File: src/rtl/hazard_ctrl.sv
// Purpose: pipeline sequencing for the 16-bit MIPS core (load-use bubble, jump/branch squash, halt drain, stall counter).
// Latency: hazard/flush/bubble decisions are combinational in the decode cycle; FSM and counters update on the next edge.
// Backpressure: stalls the front end by dropping pc_en/if_id_en; no valid/ready handshake on this block.
module hazard_ctrl #(
    parameter int JMP_FLUSH = 1,   // FLUSH-state cycles after a decoded jmp (1..3)
    parameter int BR_FLUSH  = 2,   // FLUSH-state cycles after br_taken (1..3)
    parameter int DRAIN     = 4    // DRAIN-state cycles before halt_ack (1..15)
) (
    input  logic        clk,
    input  logic        reset,        // synchronous, active low
    input  logic [31:0] ins,
    input  logic        br_taken,
    input  logic        halt_req,
    output logic        pc_en,
    output logic        if_id_en,
    output logic        bubble,
    output logic        flush,
    output logic        halt_ack,
    output logic [2:0]  state,
    output logic [15:0] stall_cnt
);

    // State encoding is visible on the debug port, so the codes are fixed.
    localparam logic [2:0] S_RUN    = 3'd0;
    localparam logic [2:0] S_FLUSH  = 3'd1;
    localparam logic [2:0] S_DRAIN  = 3'd2;
    localparam logic [2:0] S_HALTED = 3'd3;

    localparam logic [5:0] OP_LD  = 6'b010100;
    localparam logic [5:0] OP_JMP = 6'b011000;

    // Counters are loaded with (cycles - 1) and the FSM leaves when they read zero,
    // so the FLUSH/DRAIN states last exactly the parameterised number of cycles.
    localparam logic [1:0] JMP_LOAD   = 2'(JMP_FLUSH - 1);
    localparam logic [1:0] BR_LOAD    = 2'(BR_FLUSH - 1);
    localparam logic [3:0] DRAIN_LOAD = 4'(DRAIN - 1);

    localparam logic [15:0] CNT_MAX = 16'hFFFF;

    // ------------------------------------------------------------------
    // Decode of the instruction sitting in ID
    // ------------------------------------------------------------------
    logic [5:0] opcode;
    logic [4:0] rd_f;
    logic [4:0] ra_f;
    logic [4:0] rb_f;
    logic       is_ld;
    logic       is_jmp;
    logic       is_cond_j;
    logic       is_consumer;
    logic       unused_ins_bits;

    assign opcode    = ins[31:26];
    assign rd_f      = ins[25:21];
    assign ra_f      = ins[20:16];
    assign rb_f      = ins[15:11];
    assign is_ld     = (opcode == OP_LD);
    assign is_jmp    = (opcode == OP_JMP);
    assign is_cond_j = (opcode[4:2] == 3'b111) && !opcode[5];
    // Jumps carry an address/offset in the A/B fields, so they never read registers.
    assign is_consumer = !(is_jmp || is_cond_j);
    // Immediate/function bits do not take part in sequencing decisions.
    assign unused_ins_bits = ^ins[10:0];

    // ------------------------------------------------------------------
    // EX-stage tracker and hazard detection
    // ------------------------------------------------------------------
    logic       ex_ld_q;
    logic [4:0] ex_rd_q;
    logic       haz;

    // r0 is hard-wired to zero, so a load targeting it never creates a dependency.
    assign haz = ex_ld_q && is_consumer && (ex_rd_q != 5'd0) &&
                 ((ra_f == ex_rd_q) || (rb_f == ex_rd_q));

    // Track whether the instruction leaving ID is a load; anything squashed or
    // bubbled (or decoded outside RUN) never reaches EX, so it must not hazard.
    always_ff @(posedge clk) begin
        if (!reset || bubble || flush || (state != S_RUN)) begin
            ex_ld_q <= 1'b0;
            ex_rd_q <= 5'd0;
        end else begin
            ex_ld_q <= is_ld;
            ex_rd_q <= rd_f;
        end
    end

    // ------------------------------------------------------------------
    // Sequencing FSM
    // ------------------------------------------------------------------
    logic [2:0] state_nxt;
    logic [1:0] fcnt;
    logic [1:0] fcnt_nxt;
    logic [3:0] dcnt;
    logic [3:0] dcnt_nxt;

    // State and counter registers.
    always_ff @(posedge clk) begin
        if (!reset) begin
            state <= S_RUN;
            fcnt  <= 2'd0;
            dcnt  <= 4'd0;
        end else begin
            state <= state_nxt;
            fcnt  <= fcnt_nxt;
            dcnt  <= dcnt_nxt;
        end
    end

    // Next-state selection; only the highest-priority event is honoured
    // (br_taken, then load-use, then jmp, then halt_req).
    always_comb begin
        state_nxt = state;
        fcnt_nxt  = fcnt;
        dcnt_nxt  = dcnt;
        case (state)
            S_RUN: begin
                if (br_taken) begin
                    state_nxt = S_FLUSH;
                    fcnt_nxt  = BR_LOAD;
                end else if (haz) begin
                    state_nxt = S_RUN;
                end else if (is_jmp) begin
                    state_nxt = S_FLUSH;
                    fcnt_nxt  = JMP_LOAD;
                end else if (halt_req) begin
                    state_nxt = S_DRAIN;
                    dcnt_nxt  = DRAIN_LOAD;
                end
            end
            S_FLUSH: begin
                // A second taken branch restarts the squash window.
                if (br_taken) begin
                    fcnt_nxt = BR_LOAD;
                end else if (fcnt == 2'd0) begin
                    state_nxt = S_RUN;
                end else begin
                    fcnt_nxt = fcnt - 2'd1;
                end
            end
            S_DRAIN: begin
                // br_taken is ignored: everything is being bubbled already.
                if (!halt_req) begin
                    state_nxt = S_RUN;
                end else if (dcnt == 4'd0) begin
                    state_nxt = S_HALTED;
                end else begin
                    dcnt_nxt = dcnt - 4'd1;
                end
            end
            S_HALTED: begin
                if (!halt_req) begin
                    state_nxt = S_RUN;
                end
            end
            default: begin
                state_nxt = S_RUN;
            end
        endcase
    end

    // Output decode; reset and illegal codes fall back to a held, bubbling pipe.
    always_comb begin
        pc_en    = 1'b0;
        if_id_en = 1'b0;
        bubble   = 1'b1;
        flush    = 1'b0;
        halt_ack = 1'b0;
        if (reset) begin
            case (state)
                S_RUN: begin
                    if (br_taken) begin
                        // Redirect fetch, squash IF/ID and kill the ID instruction.
                        pc_en    = 1'b1;
                        if_id_en = 1'b1;
                        bubble   = 1'b1;
                        flush    = 1'b1;
                    end else if (haz) begin
                        // Hold PC and IF/ID for one cycle and insert a NOP into EX.
                        pc_en    = 1'b0;
                        if_id_en = 1'b0;
                        bubble   = 1'b1;
                    end else if (is_jmp) begin
                        pc_en    = 1'b1;
                        if_id_en = 1'b1;
                        bubble   = 1'b0;
                        flush    = 1'b1;
                    end else if (halt_req) begin
                        // Fetch stops immediately; the drain starts this cycle.
                        pc_en    = 1'b0;
                        if_id_en = 1'b0;
                        bubble   = 1'b1;
                    end else begin
                        pc_en    = 1'b1;
                        if_id_en = 1'b1;
                        bubble   = 1'b0;
                    end
                end
                S_FLUSH: begin
                    pc_en    = 1'b1;
                    if_id_en = 1'b1;
                    flush    = 1'b1;
                    bubble   = br_taken;
                end
                S_DRAIN: begin
                    pc_en    = 1'b0;
                    if_id_en = 1'b0;
                    bubble   = 1'b1;
                end
                S_HALTED: begin
                    pc_en    = 1'b0;
                    if_id_en = 1'b0;
                    bubble   = 1'b1;
                    halt_ack = 1'b1;
                end
                default: begin
                    pc_en    = 1'b0;
                    if_id_en = 1'b0;
                    bubble   = 1'b1;
                end
            endcase
        end
    end

    // ------------------------------------------------------------------
    // Stall-cycle counter
    // ------------------------------------------------------------------
    // Count cycles with the PC frozen, excluding the parked HALTED state; saturate.
    always_ff @(posedge clk) begin
        if (!reset) begin
            stall_cnt <= 16'd0;
        end else if (!pc_en && (state != S_HALTED) && (stall_cnt != CNT_MAX)) begin
            stall_cnt <= stall_cnt + 16'd1;
        end
    end

endmodule

File: config.mk
export PLATFORM = asap7
export DESIGN_NAME = hazard_ctrl
export DESIGN_NICKNAME = d
export VERILOG_FILES = /design/src/rtl/hazard_ctrl.sv
export SDC_FILE = /design/constraint.sdc
export NUM_CORES = 1
export LEC_CHECK = 0
export BUFFER_PORTS_ARGS = -buffer_cell BUFx2_ASAP7_75t_R
export CORE_AREA = 3 3 11.7 9.4
export CORNER = BC
export DETAILED_ROUTE_END_ITERATION = 7
export DIE_AREA = 0 0 14.7 12.4
export PLACE_DENSITY = 0.79
export SLEW_MARGIN = 20
export SYNTH_ARGS = -nofsm -noshare
export SYNTH_HDL_FRONTEND = slang
export SYNTH_SLANG_ARGS = --single-unit
File: constraint.sdc
# times in ps, capacitances in fF
create_clock -name clk -period 260 [get_ports clk]
set_clock_uncertainty 10 [all_clocks]
set_input_delay 26 -clock clk [delete_from_list [all_inputs] [get_ports clk]]
set_output_delay 26 -clock clk [all_outputs]
set_load 3 [all_outputs]
Word level (Yosys, flattened, before mapping)

Index checks and enable logic that the tools add are counted.

Equal/unequal tests: 24
Reductions and logical operators: 25
Add/sub/neg operators: 3
Mux-type cells: 42

Operators with widths:

| kind                  | number |
|---|---|
| $mux 3                | 9 |
| $mux 4                | 6 |
| $ne 2x2->1 const B    | 9 |
| $add 16x1->16 const B | 1 |
| $mux 1                | 16 |
| $ne 16x16->1 const B  | 1 |
| $eq 6x5->1 const B    | 2 |
| $ne 3x3->1 const B    | 4 |
| $pmux 3 s4            | 1 |
| $eq 5x5->1            | 2 |
| $mux 2                | 5 |
| $pmux 4 s2            | 1 |
| $reduce_and 7->1      | 1 |
| $eq 3x2->1 const B    | 2 |
| $logic_and 1x1->1     | 6 |
| $pmux 1 s2            | 3 |
| $logic_or 1x1->1      | 5 |
| $ne 5x5->1 const B    | 1 |
| $reduce_and 5->1      | 1 |
| $reduce_bool 5->1     | 1 |
| $logic_not 1->1       | 4 |
| $logic_not 4->1       | 1 |
| $pmux 2 s2            | 1 |
| $reduce_and 4->1      | 1 |
| other kinds (9)       | 10 |

Word-level logic and storage cells: 100
Output and inout bits: 24
Bits in registers: 31
Input bits: 36

Longest topological paths before layout

Gate-level depths: netlist of the first run.

Depth in word-level cells: 14
Gate-level depth with buffers: 9
Gate-level depth less buffers: 7

Least setup slack after synthesis of the first run

OpenSTA, ideal clock, no wires.

Path type: reg-to-reg
Start: register stall_cnt[4]
End: register stall_cnt[3]
Clock period less this slack: 246.7 ps
Cell stages (with the launch flop): 8
Data arrival time: 226.6 ps
Slack: 13.3 ps
Setup time: 10.1 ps
Path buffers: 1
Required time: 239.9 ps
Cells stage by stage: DFFHQNx1 OR5x1 OR5x1 BUFx6f OR3x2 AND5x1 AO21x1 OA211x2

Word-level cells in the longest chain between the ends: 2

RTL lines:

| element                | line | RTL |
|---|---|---|
| start, declared        | 20   | `output logic [15:0] stall_cnt` |
| start signal, assigned | 233  | `stall_cnt <= stall_cnt + 16'd1;` |
| $ne 16x16->1           | 232  | `end else if (!pc_en && (state != S_HALTED) && (stall_cnt != CNT_MAX)) begin` |
| $logic_and 1x1->1      | 232  |  |

No other way between the ends.
A chain may end at the register's enable or synchronous reset.

Final worst setup path of the first run

Start: register ex_rd_q[4]
End: output bubble

Word-level cells in the longest chain between the ends: 7
Elaborated cells between the ends (all ways): 10
Those cells by class: eq/ne: 2; mux: 4; reduce/logical: 4

RTL lines:

| element                                                      | line   | RTL |
|---|---|---|
| start, declared                                              | 69     | `logic [4:0] ex_rd_q;` |
| start signal, assigned                                       | 84     | `ex_rd_q <= rd_f;` |
| $eq 5x5->1 / $reduce_bool 5->1 (equally long branches)       | 74, 73 |  |
| $logic_or 1x1->1 / $logic_and 1x1->1 (equally long branches) | 74, 73 |  |
| $logic_and 1x1->1 (*)                                        | 73     | `assign haz = ex_ld_q && is_consumer && (ex_rd_q != 5'd0) &&` |
| $mux 1 (*)                                                   | 178    | `end else if (haz) begin` |
| $mux 1 (*)                                                   | 172    | `if (br_taken) begin` |
| $pmux 1 s2 (*)                                               | 170    | `case (state)` |
| $mux 1 (*)                                                   | 169    | `if (reset) begin` |
| end, declared                                                | 16     | `output logic bubble,` |

Mark *: on every way between the ends. The rest lies on a longest branch, timed or not.

==> results by group, run 1 <==
Finish
  – Filler cells: 296
  – Share of post-route cells with drive strength above 1: 0.430
  – Final instance area: 33.1 sq um
  – Reg area: 8.75 sq um
  – Ant. Diodes: 0
  – NumNets Final: 313
  – Most common cell after layout, fill and taps aside: BUFx2
  – Area growth, synth to finish: 20.9%
  – Commonest cells after routing, fill and taps aside: BUFx2 (56), INVx1 (31), DFFHQNx1 (30)
  – Area of the multi-input gates: 16.4 sq um

Timing
  – Final Slew Violations: 0
  – Unrepaired setup endpoints after global routing: false
  – Worst relative slew slack: 0.818
  – Crit path time final: 251 ps
  – Worst-margin pin slew: 58.1 ps
  – Final setup viols: 0
  – TNS Setup: 0 ps
  – Fmax: approximately 4000 MHz
  – Final period utilization: 0.966
  – Final Hold Violating Endpoints: 0

Worst hold path
  – Type of the worst min-delay path: primary input to register
  – Hold Crit Depth: 3
  – Hold Path Sink: ex_rd_q[0]
  – Min-delay src: ins[21]

Floorplanning
  – Ports: 60
  – Die Footprint: 182 sq um
  – Die H: about 12 microns
  – Row Count: 22
  – Die X: 14.7 microns
  – Core area: about 50 sq um
  – Initial Util: 0.533

Route
  – DRC: 0
  – DR pass1 iterations: 4
  – Antenna-violating nets left: 0
  – DR WL M3: 229 microns
  – Post-DR vias/cell: 6.90
  – Post-DR wirelength/cell: about 2.0 microns
  – Vias: 2,215
  – Routed length on M2: 241 microns
  – Wire length on M4: 99 microns
  – DRT iter0 DRCs: 89
  – Final wirelength: ~630 microns

Setup path
  – R2r endpoint: stall_cnt[11]
  – Crit path cell chain: XNOR2x2 > OR5x1 > AND2x4 > OAI22x1 > AO21x1 > BUFx3
  – Req. time, crit path: 224 ps
  – Worst R2R Path Depth: 7
  – Startpoint Class: register
  – Instance count on the critical path: 6
  – Crit. End Element: output pin
  – Critical path's top delay family: simple AND/OR/NAND/NOR gates
  – Crit Path Max Fanout: 3
  – Crit path DAT: 215 ps
  – Crit path buffers/inverters: 1
  – R2R Path Start: stall_cnt[4]
  – FF-to-FF setup slack: 11 ps
  – Max stage delay on crit path: 47 ps
  – Critical Setup Path Class: register to output pin
  – Crit-path slowest cell: DFFHQNx1

Clock tree
  – CTS Sinks: 30
  – Reg clk slew, reported paths: between 15 and 20 ps
  – H-tree Lvls: 2
  – Clock Path Buffers: 2
  – CTS tree: done
  – Total CTS buffers: 5
  – Worst-Skew Late Latency: between 30 and 40 ps
  – Clk root buf: BUFx2

Global routing
  – First-pass GRT wire length: 974 microns
  – Global Route Usage Sum: 0.0423
  – Largest net degree at the start of global routing: 23
  – Overflow after GRT: 0
  – Vias in the first global route: between 1,500 and 2,000

Synthesis
  – Mapped Avg Cell Area: between 0.1 and 0.15 sq um
  – Syn Inst Count: 219
  – Synth Register Bits: 30
  – Warnings, synthesis: 1
  – Mapped Nets: 255
  – Number of library cell types mapped by synthesis: 31
  – Mapped Area: 27.4 sq um
  – Sequential share of the synthesized area: 0.320

Pwr
  – Lkg Pwr: 20.8 nW
  – Peak supply drop: 3510 uV
  – PwrDens: 11,100 nW/um^2

Status
  – Outcome: finished clean

Flow run
  – Max-cap viol count: 0

Placed design
  – Cell Area, Placed: roughly 32 sq um
  – Final GP Congestion: 0.522
  – DP Wirelength: ~510 microns
  – Port Buffers: 47
cells by family after synthesis:
logic type,after synthesis,share of synthesized area
AND/OR/NAND/NOR,90,0.311
other,1,0.00160
AO/OA/AOI/OAI,46,0.228
buffers and inverters,42,0.0816
flip-flops,30,0.320
XOR/XNOR,10,0.0586
metal layers:
layer  track usage  vias to the layer above  part of all wire
M7               0                        -                 0
M6               0                        0                 0
M5          0.0269                        2             0.092
M4          0.0270                       37              0.16
M3          0.0623                      154              0.36
M2          0.0951                     1135              0.38
M1               -                      887                 -
cell type report:
class                   instances  area share
multi-input cells             146       0.495
flip-flops and latches         30       0.264
repair buffers                 61       0.141
inverters                      32      0.0432
well taps                      44      0.0388
clock buffers                   7      0.0154
tie cells                       1     0.00132
state kept, by name, indices dropped and copies added (netlist names):
register,cells
ex_rd_q,5
state,2
dcnt,4
fcnt,2
ex_ld_q,1
stall_cnt,16
synthesized netlist by cell type:
| cell type | instances | area share |
|---|---|---|
| BUFx6f | 1 | 0.0053 |
| NAND2x1 | 9 | 0.029 |
| OR2x2 | 4 | 0.013 |
| AND4x1 | 1 | 0.0037 |
| BUFx2 | 8 | 0.021 |
| AND2x2 | 11 | 0.035 |
| AND5x1 | 6 | 0.026 |
| AOI221x1 | 1 | 0.0075 |
| DFFHQNx1 | 30 | 0.32 |
| OAI21x1 | 7 | 0.030 |
| NOR3x1 | 1 | 0.0059 |
| AND3x1 | 14 | 0.045 |
| TIELOx1 | 1 | 0.0016 |
| INVx2 | 1 | 0.0021 |
| OR3x1 | 12 | 0.038 |
| OA211x2 | 8 | 0.034 |
| BUFx3 | 1 | 0.0032 |
| NOR2x1 | 13 | 0.042 |
| OA21x2 | 6 | 0.022 |
| AOI21x1 | 2 | 0.0085 |
| AO21x1 | 9 | 0.029 |
| OR5x1 | 6 | 0.026 |
| OR3x2 | 2 | 0.0075 |
| XNOR2x2 | 10 | 0.059 |
| AO33x2 | 1 | 0.0053 |
| AOI211x1 | 3 | 0.019 |
| OA31x2 | 3 | 0.024 |
| INVx1 | 31 | 0.050 |
| AO31x2 | 5 | 0.043 |
| OAI22x1 | 1 | 0.0053 |
| OR4x1 | 11 | 0.041 |
worst reg2reg max path, stage by stage, from the launching register on:
cell	delay, ps
DFFHQNx1	46
OR5x1	42
OR5x1	39
BUFx3	22
NOR3x1	23
OR4x1	23
OA31x2	20
OA21x2	15
report_power, final:
group | internal (mW) | switching, mW
Combinational | 0.0421 | 0.0443
Clock | 0.0357 | 0.0575
Sequential | 0.180 | 0.00653
how the worst max path moves through the flow:
| stage | slack, ps | to | start |
|---|---|---|---|
| 2_1_floorplan | 13 | stall_cnt[3] | stall_cnt[4] |
| 3_3_place_gp | 12 | stall_cnt[11] | stall_cnt[4] |
| 3_5_place_dp | 11 | stall_cnt[11] | stall_cnt[4] |
| 4_1_cts | 1 | if_id_en | ex_rd_q[1] |
| 5_1_grt | 0.7 | if_id_en | ex_rd_q[1] |
| 6_report | 9 | bubble | ex_rd_q[4] |
timing repair:
action	4_1_cts	5_1_grt
cloned	0	0
gates resized for setup	1	4
hold endpoints to repair	5	0
endpoints found under the setup margin	2	3
pin swaps	0	4
hold buffers	5	0
setup buffers	1	1
per-stage QoR:
stage / instances / setup slack [ps] / hold slack, ps / utilization / total power [mW]
detailed placement: 307 / 11.2 / 26.7 / 0.622 / 0.276
finish: 321 / 8.72 / 1.88 / 0.645 / 0.366
global route: 321 / 0.712 / 0.637 / 0.645 / 0.377
floorplan: 219 / 13.3 / 19.0 / - / 0.255
CTS: 320 / 1.02 / 1.12 / 0.641 / 0.366
global placement: 307 / 12.1 / 26.4 / 0.622 / 0.275
Note: power is estimated with default switching activity, not from simulation.
==> run 2: changes to the inputs <==
--- a/config.mk
+++ b/config.mk
@@ -6,11 +6,12 @@
 export NUM_CORES = 1
 export LEC_CHECK = 0
 export BUFFER_PORTS_ARGS = -buffer_cell BUFx2_ASAP7_75t_R
-export CORE_AREA = 3 3 11.7 9.4
+export CORE_AREA = 3 3 11.6 9.3
 export CORNER = BC
+export CTS_BUF_LIST = BUFx4_ASAP7_75t_R
 export DETAILED_ROUTE_END_ITERATION = 7
-export DIE_AREA = 0 0 14.7 12.4
-export PLACE_DENSITY = 0.79
+export DIE_AREA = 0 0 14.6 12.3
+export PLACE_DENSITY = 0.81
 export SLEW_MARGIN = 20
 export SYNTH_ARGS = -nofsm -noshare
 export SYNTH_HDL_FRONTEND = slang
==> run 2 against run 1 <==
Net effect: combinational power fell by 2%; sequential share of layout area shrank 0.28 points; die area decreased by 1.5%; core utilization up 1.5 points; routed wire length is the same; critical path depth stayed put; register-to-register slack better by 3 ps; global-route usage about the same; clock power is 30% higher; non-clock buffer count up 3; largest cell class unchanged.
==> results by group, run 2 (synthesis gave the netlist of run 1 again) <==
Route
  – DRT iter0 DRCs: between 40 and 50
  – DR pass1 iterations: 2
  – Antenna-violating nets left: 0
  – DR WL M3: 241 microns
  – Top Layer Used: M5
  – Post-DR wirelength/cell: 1.94 microns
  – Routed length on M2: 235 microns
  – Wire length on M4: 97 microns
  – Vias: approximately 2,200
  – Final wirelength: 629 microns
  – DRC: 0
  – Post-DR vias/cell: 6.82

Timing
  – TNS Setup: 0 ps
  – Final Hold Violating Endpoints: 0
  – Fmax: a little under 4000 MHz
  – Final period utilization: 0.976
  – Final Slew Violations: 0
  – Unrepaired setup endpoints after global routing: false
  – Crit path time final: 254 ps
  – Worst relative slew slack: 0.818
  – Final setup viols: 0
  – PnR worst setup slack: 6.27 ps
  – Min Hold Slack: about 1.1 ps
  – Worst-margin pin slew: 58.1 ps

Floorplanning
  – Initial Util: 0.540
  – Row Count: 22
  – Ports: 60
  – Die Footprint: 180 sq um
  – Die X: 14.6 microns
  – Die H: roughly 12 microns
  – Core area: 50.7 sq um

Setup path
  – FF-to-FF setup slack: approximately 14 ps
  – R2R Path Start: stall_cnt[4]
  – Req. time, crit path: 224 ps
  – Critical Setup Path Class: register to output pin
  – Crit Path Max Fanout: 3
  – R2r endpoint: stall_cnt[11]
  – Crit path DAT: 218 ps
  – Startpoint Class: register
  – Worst R2R Path Depth: 7
  – Crit. End Element: output pin

Pwr
  – PwrDens: ~12,000 nW/um^2
  – Lkg Pwr: 20.9 nW
  – Peak supply drop: 4600 uV

Clock tree
  – H-tree Lvls: 2
  – Clock Path Buffers: 2
  – CTS Sinks: 30
  – Reg clk slew, reported paths: 14 ps
  – CTS tree: done
  – Clk root buf: BUFx4
  – Worst-Skew Late Latency: 41 ps
  – Total CTS buffers: 5

Placed design
  – Port Buffers: 47
  – Post-Place Setup Slack: 12.4 ps
  – Final GP Congestion: 0.526
  – DP Wirelength: 514 microns

Finish
  – Largest Register: stall_cnt
  – Max FFs per register: 16
  – Biggest regs: stall_cnt (16), ex_rd_q (5), dcnt (4)
  – Area growth, synth to finish: 22.2%
  – Most common cell after layout, fill and taps aside: BUFx2
  – Ant. Diodes: 0
  – NumNets Final: 316
  – Share of post-route cells with drive strength above 1: 0.436
  – Final Core Density: 0.660
  – Commonest cells after routing, fill and taps aside: BUFx2 (57), INVx1 (31), DFFHQNx1 (30)

Worst hold path
  – Min-delay src: halt_req
  – Hold Crit Depth: 2
  – Type of the worst min-delay path: primary input to register
  – Hold Path Sink: state[1]

Global routing
  – Largest net degree at the start of global routing: 23
  – Vias in the first global route: between 2,000 and 2,500
  – First-pass GRT wire length: between 900 and 1000 microns
  – Overflow after GRT: 0
  – Global Route Usage Sum: 0.0424

Flow run
  – Max-cap viol count: 0

Status
  – Outcome: finished clean
## run 2: cell count changes in the layout (fill, tap and decap cells not counted)
cell / change
BUFx3: -5
BUFx4: +7
BUFx2: +1
## run 2: routing by layer
layer,vias up,track usage
M1,893,-
M2,1141,0.0884
M3,135,0.0674
M4,41,0.0292
M5,0,0.0259
M6,0,0
M7,-,0
## run 2: what timing repair did
action | CTS | global route
pin swaps | 0 | 3
endpoints found under the hold margin | 5 | 0
gates resized for setup | 1 | 1
hold buffers | 10 | 0
setup endpoints to repair | 2 | 3
setup buffers | 2 | 0
## run 2: worst max-delay path by stage
stage	startpoint	endpoint	slack, ps	depth (start not counted)
final	ex_rd_q[1]	bubble	6	6
after global routing	ex_rd_q[1]	bubble	0.5	6
after CTS	ex_rd_q[4]	bubble	1	6
after detailed placement	stall_cnt[4]	stall_cnt[11]	12	7
after global placement	stall_cnt[4]	stall_cnt[11]	13	7
after floorplan	stall_cnt[4]	stall_cnt[3]	13	7
## run 2: area by class of cell
cell class | instances | area [sq um]
fill | 277 | 17.2
multi-input combinational | 146 | 16.4
sequential | 30 | 8.75
timing repair buffer | 64 | 4.83
inverter | 32 | 1.43
tap | 44 | 1.28
clock buffer | 7 | 0.714
tie | 1 | 0.0437
## run 2: worst max-delay path: stages (launching register included)
cell      delay, ps
DFFHQNx1         45
XNOR2x2          28
OR5x1            38
AND2x4           19
OAI22x1          13
AO21x1           16
BUFx2            17
## run 2: through the flow
| stage | area [sq um] | power, mW | cells |
|---|---|---|---|
| 6_report | 33.4 | 0.395 | 324 |
| 5_1_grt | 33.4 | 0.405 | 324 |
| 4_1_cts | 33.4 | 0.396 | 324 |
| 3_5_place_dp | 31.7 | 0.274 | 305 |
| 3_3_place_gp | 31.7 | 0.274 | 305 |
| 2_1_floorplan | 27.4 | 0.255 | 219 |
## run 2: power breakdown
part           total, mW  internal, mW  switching [mW]
registers          0.189         0.181         0.00751
logic             0.0849        0.0417          0.0432
clock network      0.121        0.0640          0.0575
==> run 3: changes to the inputs <==
--- a/config.mk
+++ b/config.mk
@@ -6,12 +6,12 @@
 export NUM_CORES = 1
 export LEC_CHECK = 0
 export BUFFER_PORTS_ARGS = -buffer_cell BUFx2_ASAP7_75t_R
-export CORE_AREA = 3 3 11.6 9.3
+export CORE_AREA = 3 3 12.1 9.6
 export CORNER = BC
 export CTS_BUF_LIST = BUFx4_ASAP7_75t_R
 export DETAILED_ROUTE_END_ITERATION = 7
-export DIE_AREA = 0 0 14.6 12.3
-export PLACE_DENSITY = 0.81
+export DIE_AREA = 0 0 15.1 12.6
+export PLACE_DENSITY = 0.77
 export SLEW_MARGIN = 20
 export SYNTH_ARGS = -nofsm -noshare
 export SYNTH_HDL_FRONTEND = slang
==> constraint.sdc (replaced) <==
# times in ps, capacitances in fF
create_clock -name clk -period 214 [get_ports clk]
set_clock_uncertainty 10 [all_clocks]
set_input_delay 21.4 -clock clk [delete_from_list [all_inputs] [get_ports clk]]
set_output_delay 21.4 -clock clk [all_outputs]
set_load 3 [all_outputs]
==> run 3 against run 2 <==
Net effect: the flow now finishes with violations (setup timing); non-clock buffer count grew 38; worst setup slack got worse by 50 ps; first-iteration DRC count up 75%; combinational power grew 58%.
==> results by group, run 3 (synthesis gave the netlist of run 1 again) <==
Placed design
  – Port Buffers: 47
  – DP Wirelength: 565 microns
  – Placed cell count: between 300 and 400
  – Final GP Congestion: 0.543

Clock tree
  – Worst-Skew Late Latency: 41 ps
  – H-tree Lvls: 2
  – Clock Path Buffers: 2
  – Clk root buf: BUFx4
  – CTS Sinks: 30
  – CTS tree: done
  – Reg clk slew, reported paths: ~15 ps
  – Total CTS buffers: 5

Timing
  – Final setup viols: 21
  – TNS Setup: -445 ps
  – Final period utilization: 1.20
  – PnR worst setup slack: -43.3 ps
  – Unrepaired setup endpoints after global routing: true
  – Fmax: between 3000 and 4000 MHz
  – Final Slew Violations: 0
  – Crit path time final: 257 ps
  – Final Hold Violating Endpoints: 0
  – Worst-margin pin slew: approximately 45 ps
  – Worst relative slew slack: 0.859
  – Min Hold Slack: around 6.8 ps

Global routing
  – Global Route Usage Sum: 0.0452
  – Overflow after GRT: 0
  – Vias in the first global route: 2,293
  – Largest net degree at the start of global routing: 23
  – First-pass GRT wire length: 1110 microns

Route
  – Antenna-violating nets left: 0
  – Wire length on M4: 95 microns
  – Final wirelength: 730 microns
  – DRC: 0
  – DR pass1 iterations: 4
  – DR WL M3: slightly above 300 microns
  – Vias: 2,423
  – Post-DR wirelength/cell: approximately 2 microns
  – Post-DR vias/cell: 6.64
  – DRT iter0 DRCs: 77
  – Routed length on M2: 271 microns

Setup path
  – Crit. End Element: output pin
  – Critical Setup Path Class: register to output pin
  – Crit path DAT: ~230 ps
  – Crit Path Max Fanout: 3
  – Startpoint Class: register
  – Req. time, crit path: roughly 180 ps

Pwr
  – Pint: approximately 0.36 mW
  – Peak supply drop: 5790 uV
  – Lkg Pwr: between 20 and 30 nW
  – Fraction of power spent switching nets: 0.286
  – Combinational power share: 0.265
  – PwrDens: 13,400 nW/um^2
  – Flop pwr share: 0.448
  – Net switching power figure: about 0.14 mW
  – Clock group share of total power: 0.286

Floorplanning
  – Die H: 12.6 microns
  – Row Count: 23
  – Initial Util: 0.486
  – Die Footprint: 190 sq um
  – Core area: 56.3 sq um
  – Ports: 60
  – Die X: 15.1 microns

Status
  – Outcome: finished, violations left
  – Failing checks: setup timing

Finish
  – Filler cells: 278
  – Biggest regs: stall_cnt (16), ex_rd_q (5), dcnt (4)
  – Most common cell after layout, fill and taps aside: BUFx2
  – Share of post-route cells with drive strength above 1: 0.517
  – Max FFs per register: 16
  – NumNets Final: 354
  – Commonest cells after routing, fill and taps aside: BUFx2 (58), BUFx3 (33), INVx1 (31)
  – Ant. Diodes: 0
  – Area growth, synth to finish: 37.6%
  – Non-filler cells, final: 365
  – Largest Register: stall_cnt

Worst hold path
  – Type of the worst min-delay path: primary input to register

Flow run
  – Max-cap viol count: 0
==> run 3: timing repair <==
| item | CTS | global route |
|---|---|---|
| hold buffers | 14 | 0 |
| pin swaps | 12 | 7 |
| setup buffers | 8 | 4 |
| gates resized for setup | 11 | 5 |
| endpoints found under the setup margin | 20 | 26 |
| endpoints found under the hold margin | 9 | 0 |
==> run 3: critical path, cell delays in order (launching register included) <==
cell and delay [ps]:
DFFHQNx1 47, XNOR2x2 27, OR5x1 36, AND2x2 19, BUFx3 14, OAI22x1 12, AO21x1 15, BUFx3 15
==> run 3: worst paths after layout <==
kind              start            end  slack, ps  cells after the start
max          ex_rd_q[4]         bubble        -43                      7
max reg2reg  ex_rd_q[4]  stall_cnt[13]        -31                      9
min             ins[24]     ex_rd_q[3]          7                      4
min reg2reg     fcnt[1]        fcnt[1]         27                      1
==> run 3: metal layers <==
metal / vias to the layer above / part of all wire / GRT usage
M1: 970 / - / -
M2: 1262 / 0.37 / 0.0951
M3: 150 / 0.42 / 0.0774
M4: 41 / 0.13 / 0.0251
M5: 0 / 0.075 / 0.0253
M6: 0 / 0 / 0
M7: - / 0 / 0
==> run 3: final cells by class <==
cell class	instances	area, sq um	share of cell area
multi-input combinational	146	16.7	0.444
sequential	30	8.75	0.232
tap	46	1.34	0.0356
inverter	32	1.41	0.0376
clock buffer	6	0.612	0.0163
tie	1	0.0437	0.00116
clock inverter	2	0.117	0.00310
timing repair buffer	102	8.66	0.230
==> run 3: power groups by stage <==
stage	registers [mW]	logic, mW	clock network (mW)
finish	0.226	0.134	0.144
global route	0.226	0.139	0.154
CTS	0.226	0.129	0.146
detailed placement	0.233	0.115	0
global placement	0.233	0.114	0
floorplan	0.232	0.0797	0
==> run 3: per-stage QoR <==
step                      power, mW  setup slack, ps  instance area (sq um)   util
after global routing          0.519            -48.9                   37.6  0.668
final                         0.504            -43.3                   37.6  0.668
after global placement        0.347            -25.5                   34.3  0.609
after floorplan               0.312            -27.3                   27.7      -
after CTS                     0.501            -42.5                   37.0  0.658
after detailed placement      0.348            -27.0                   34.3  0.609
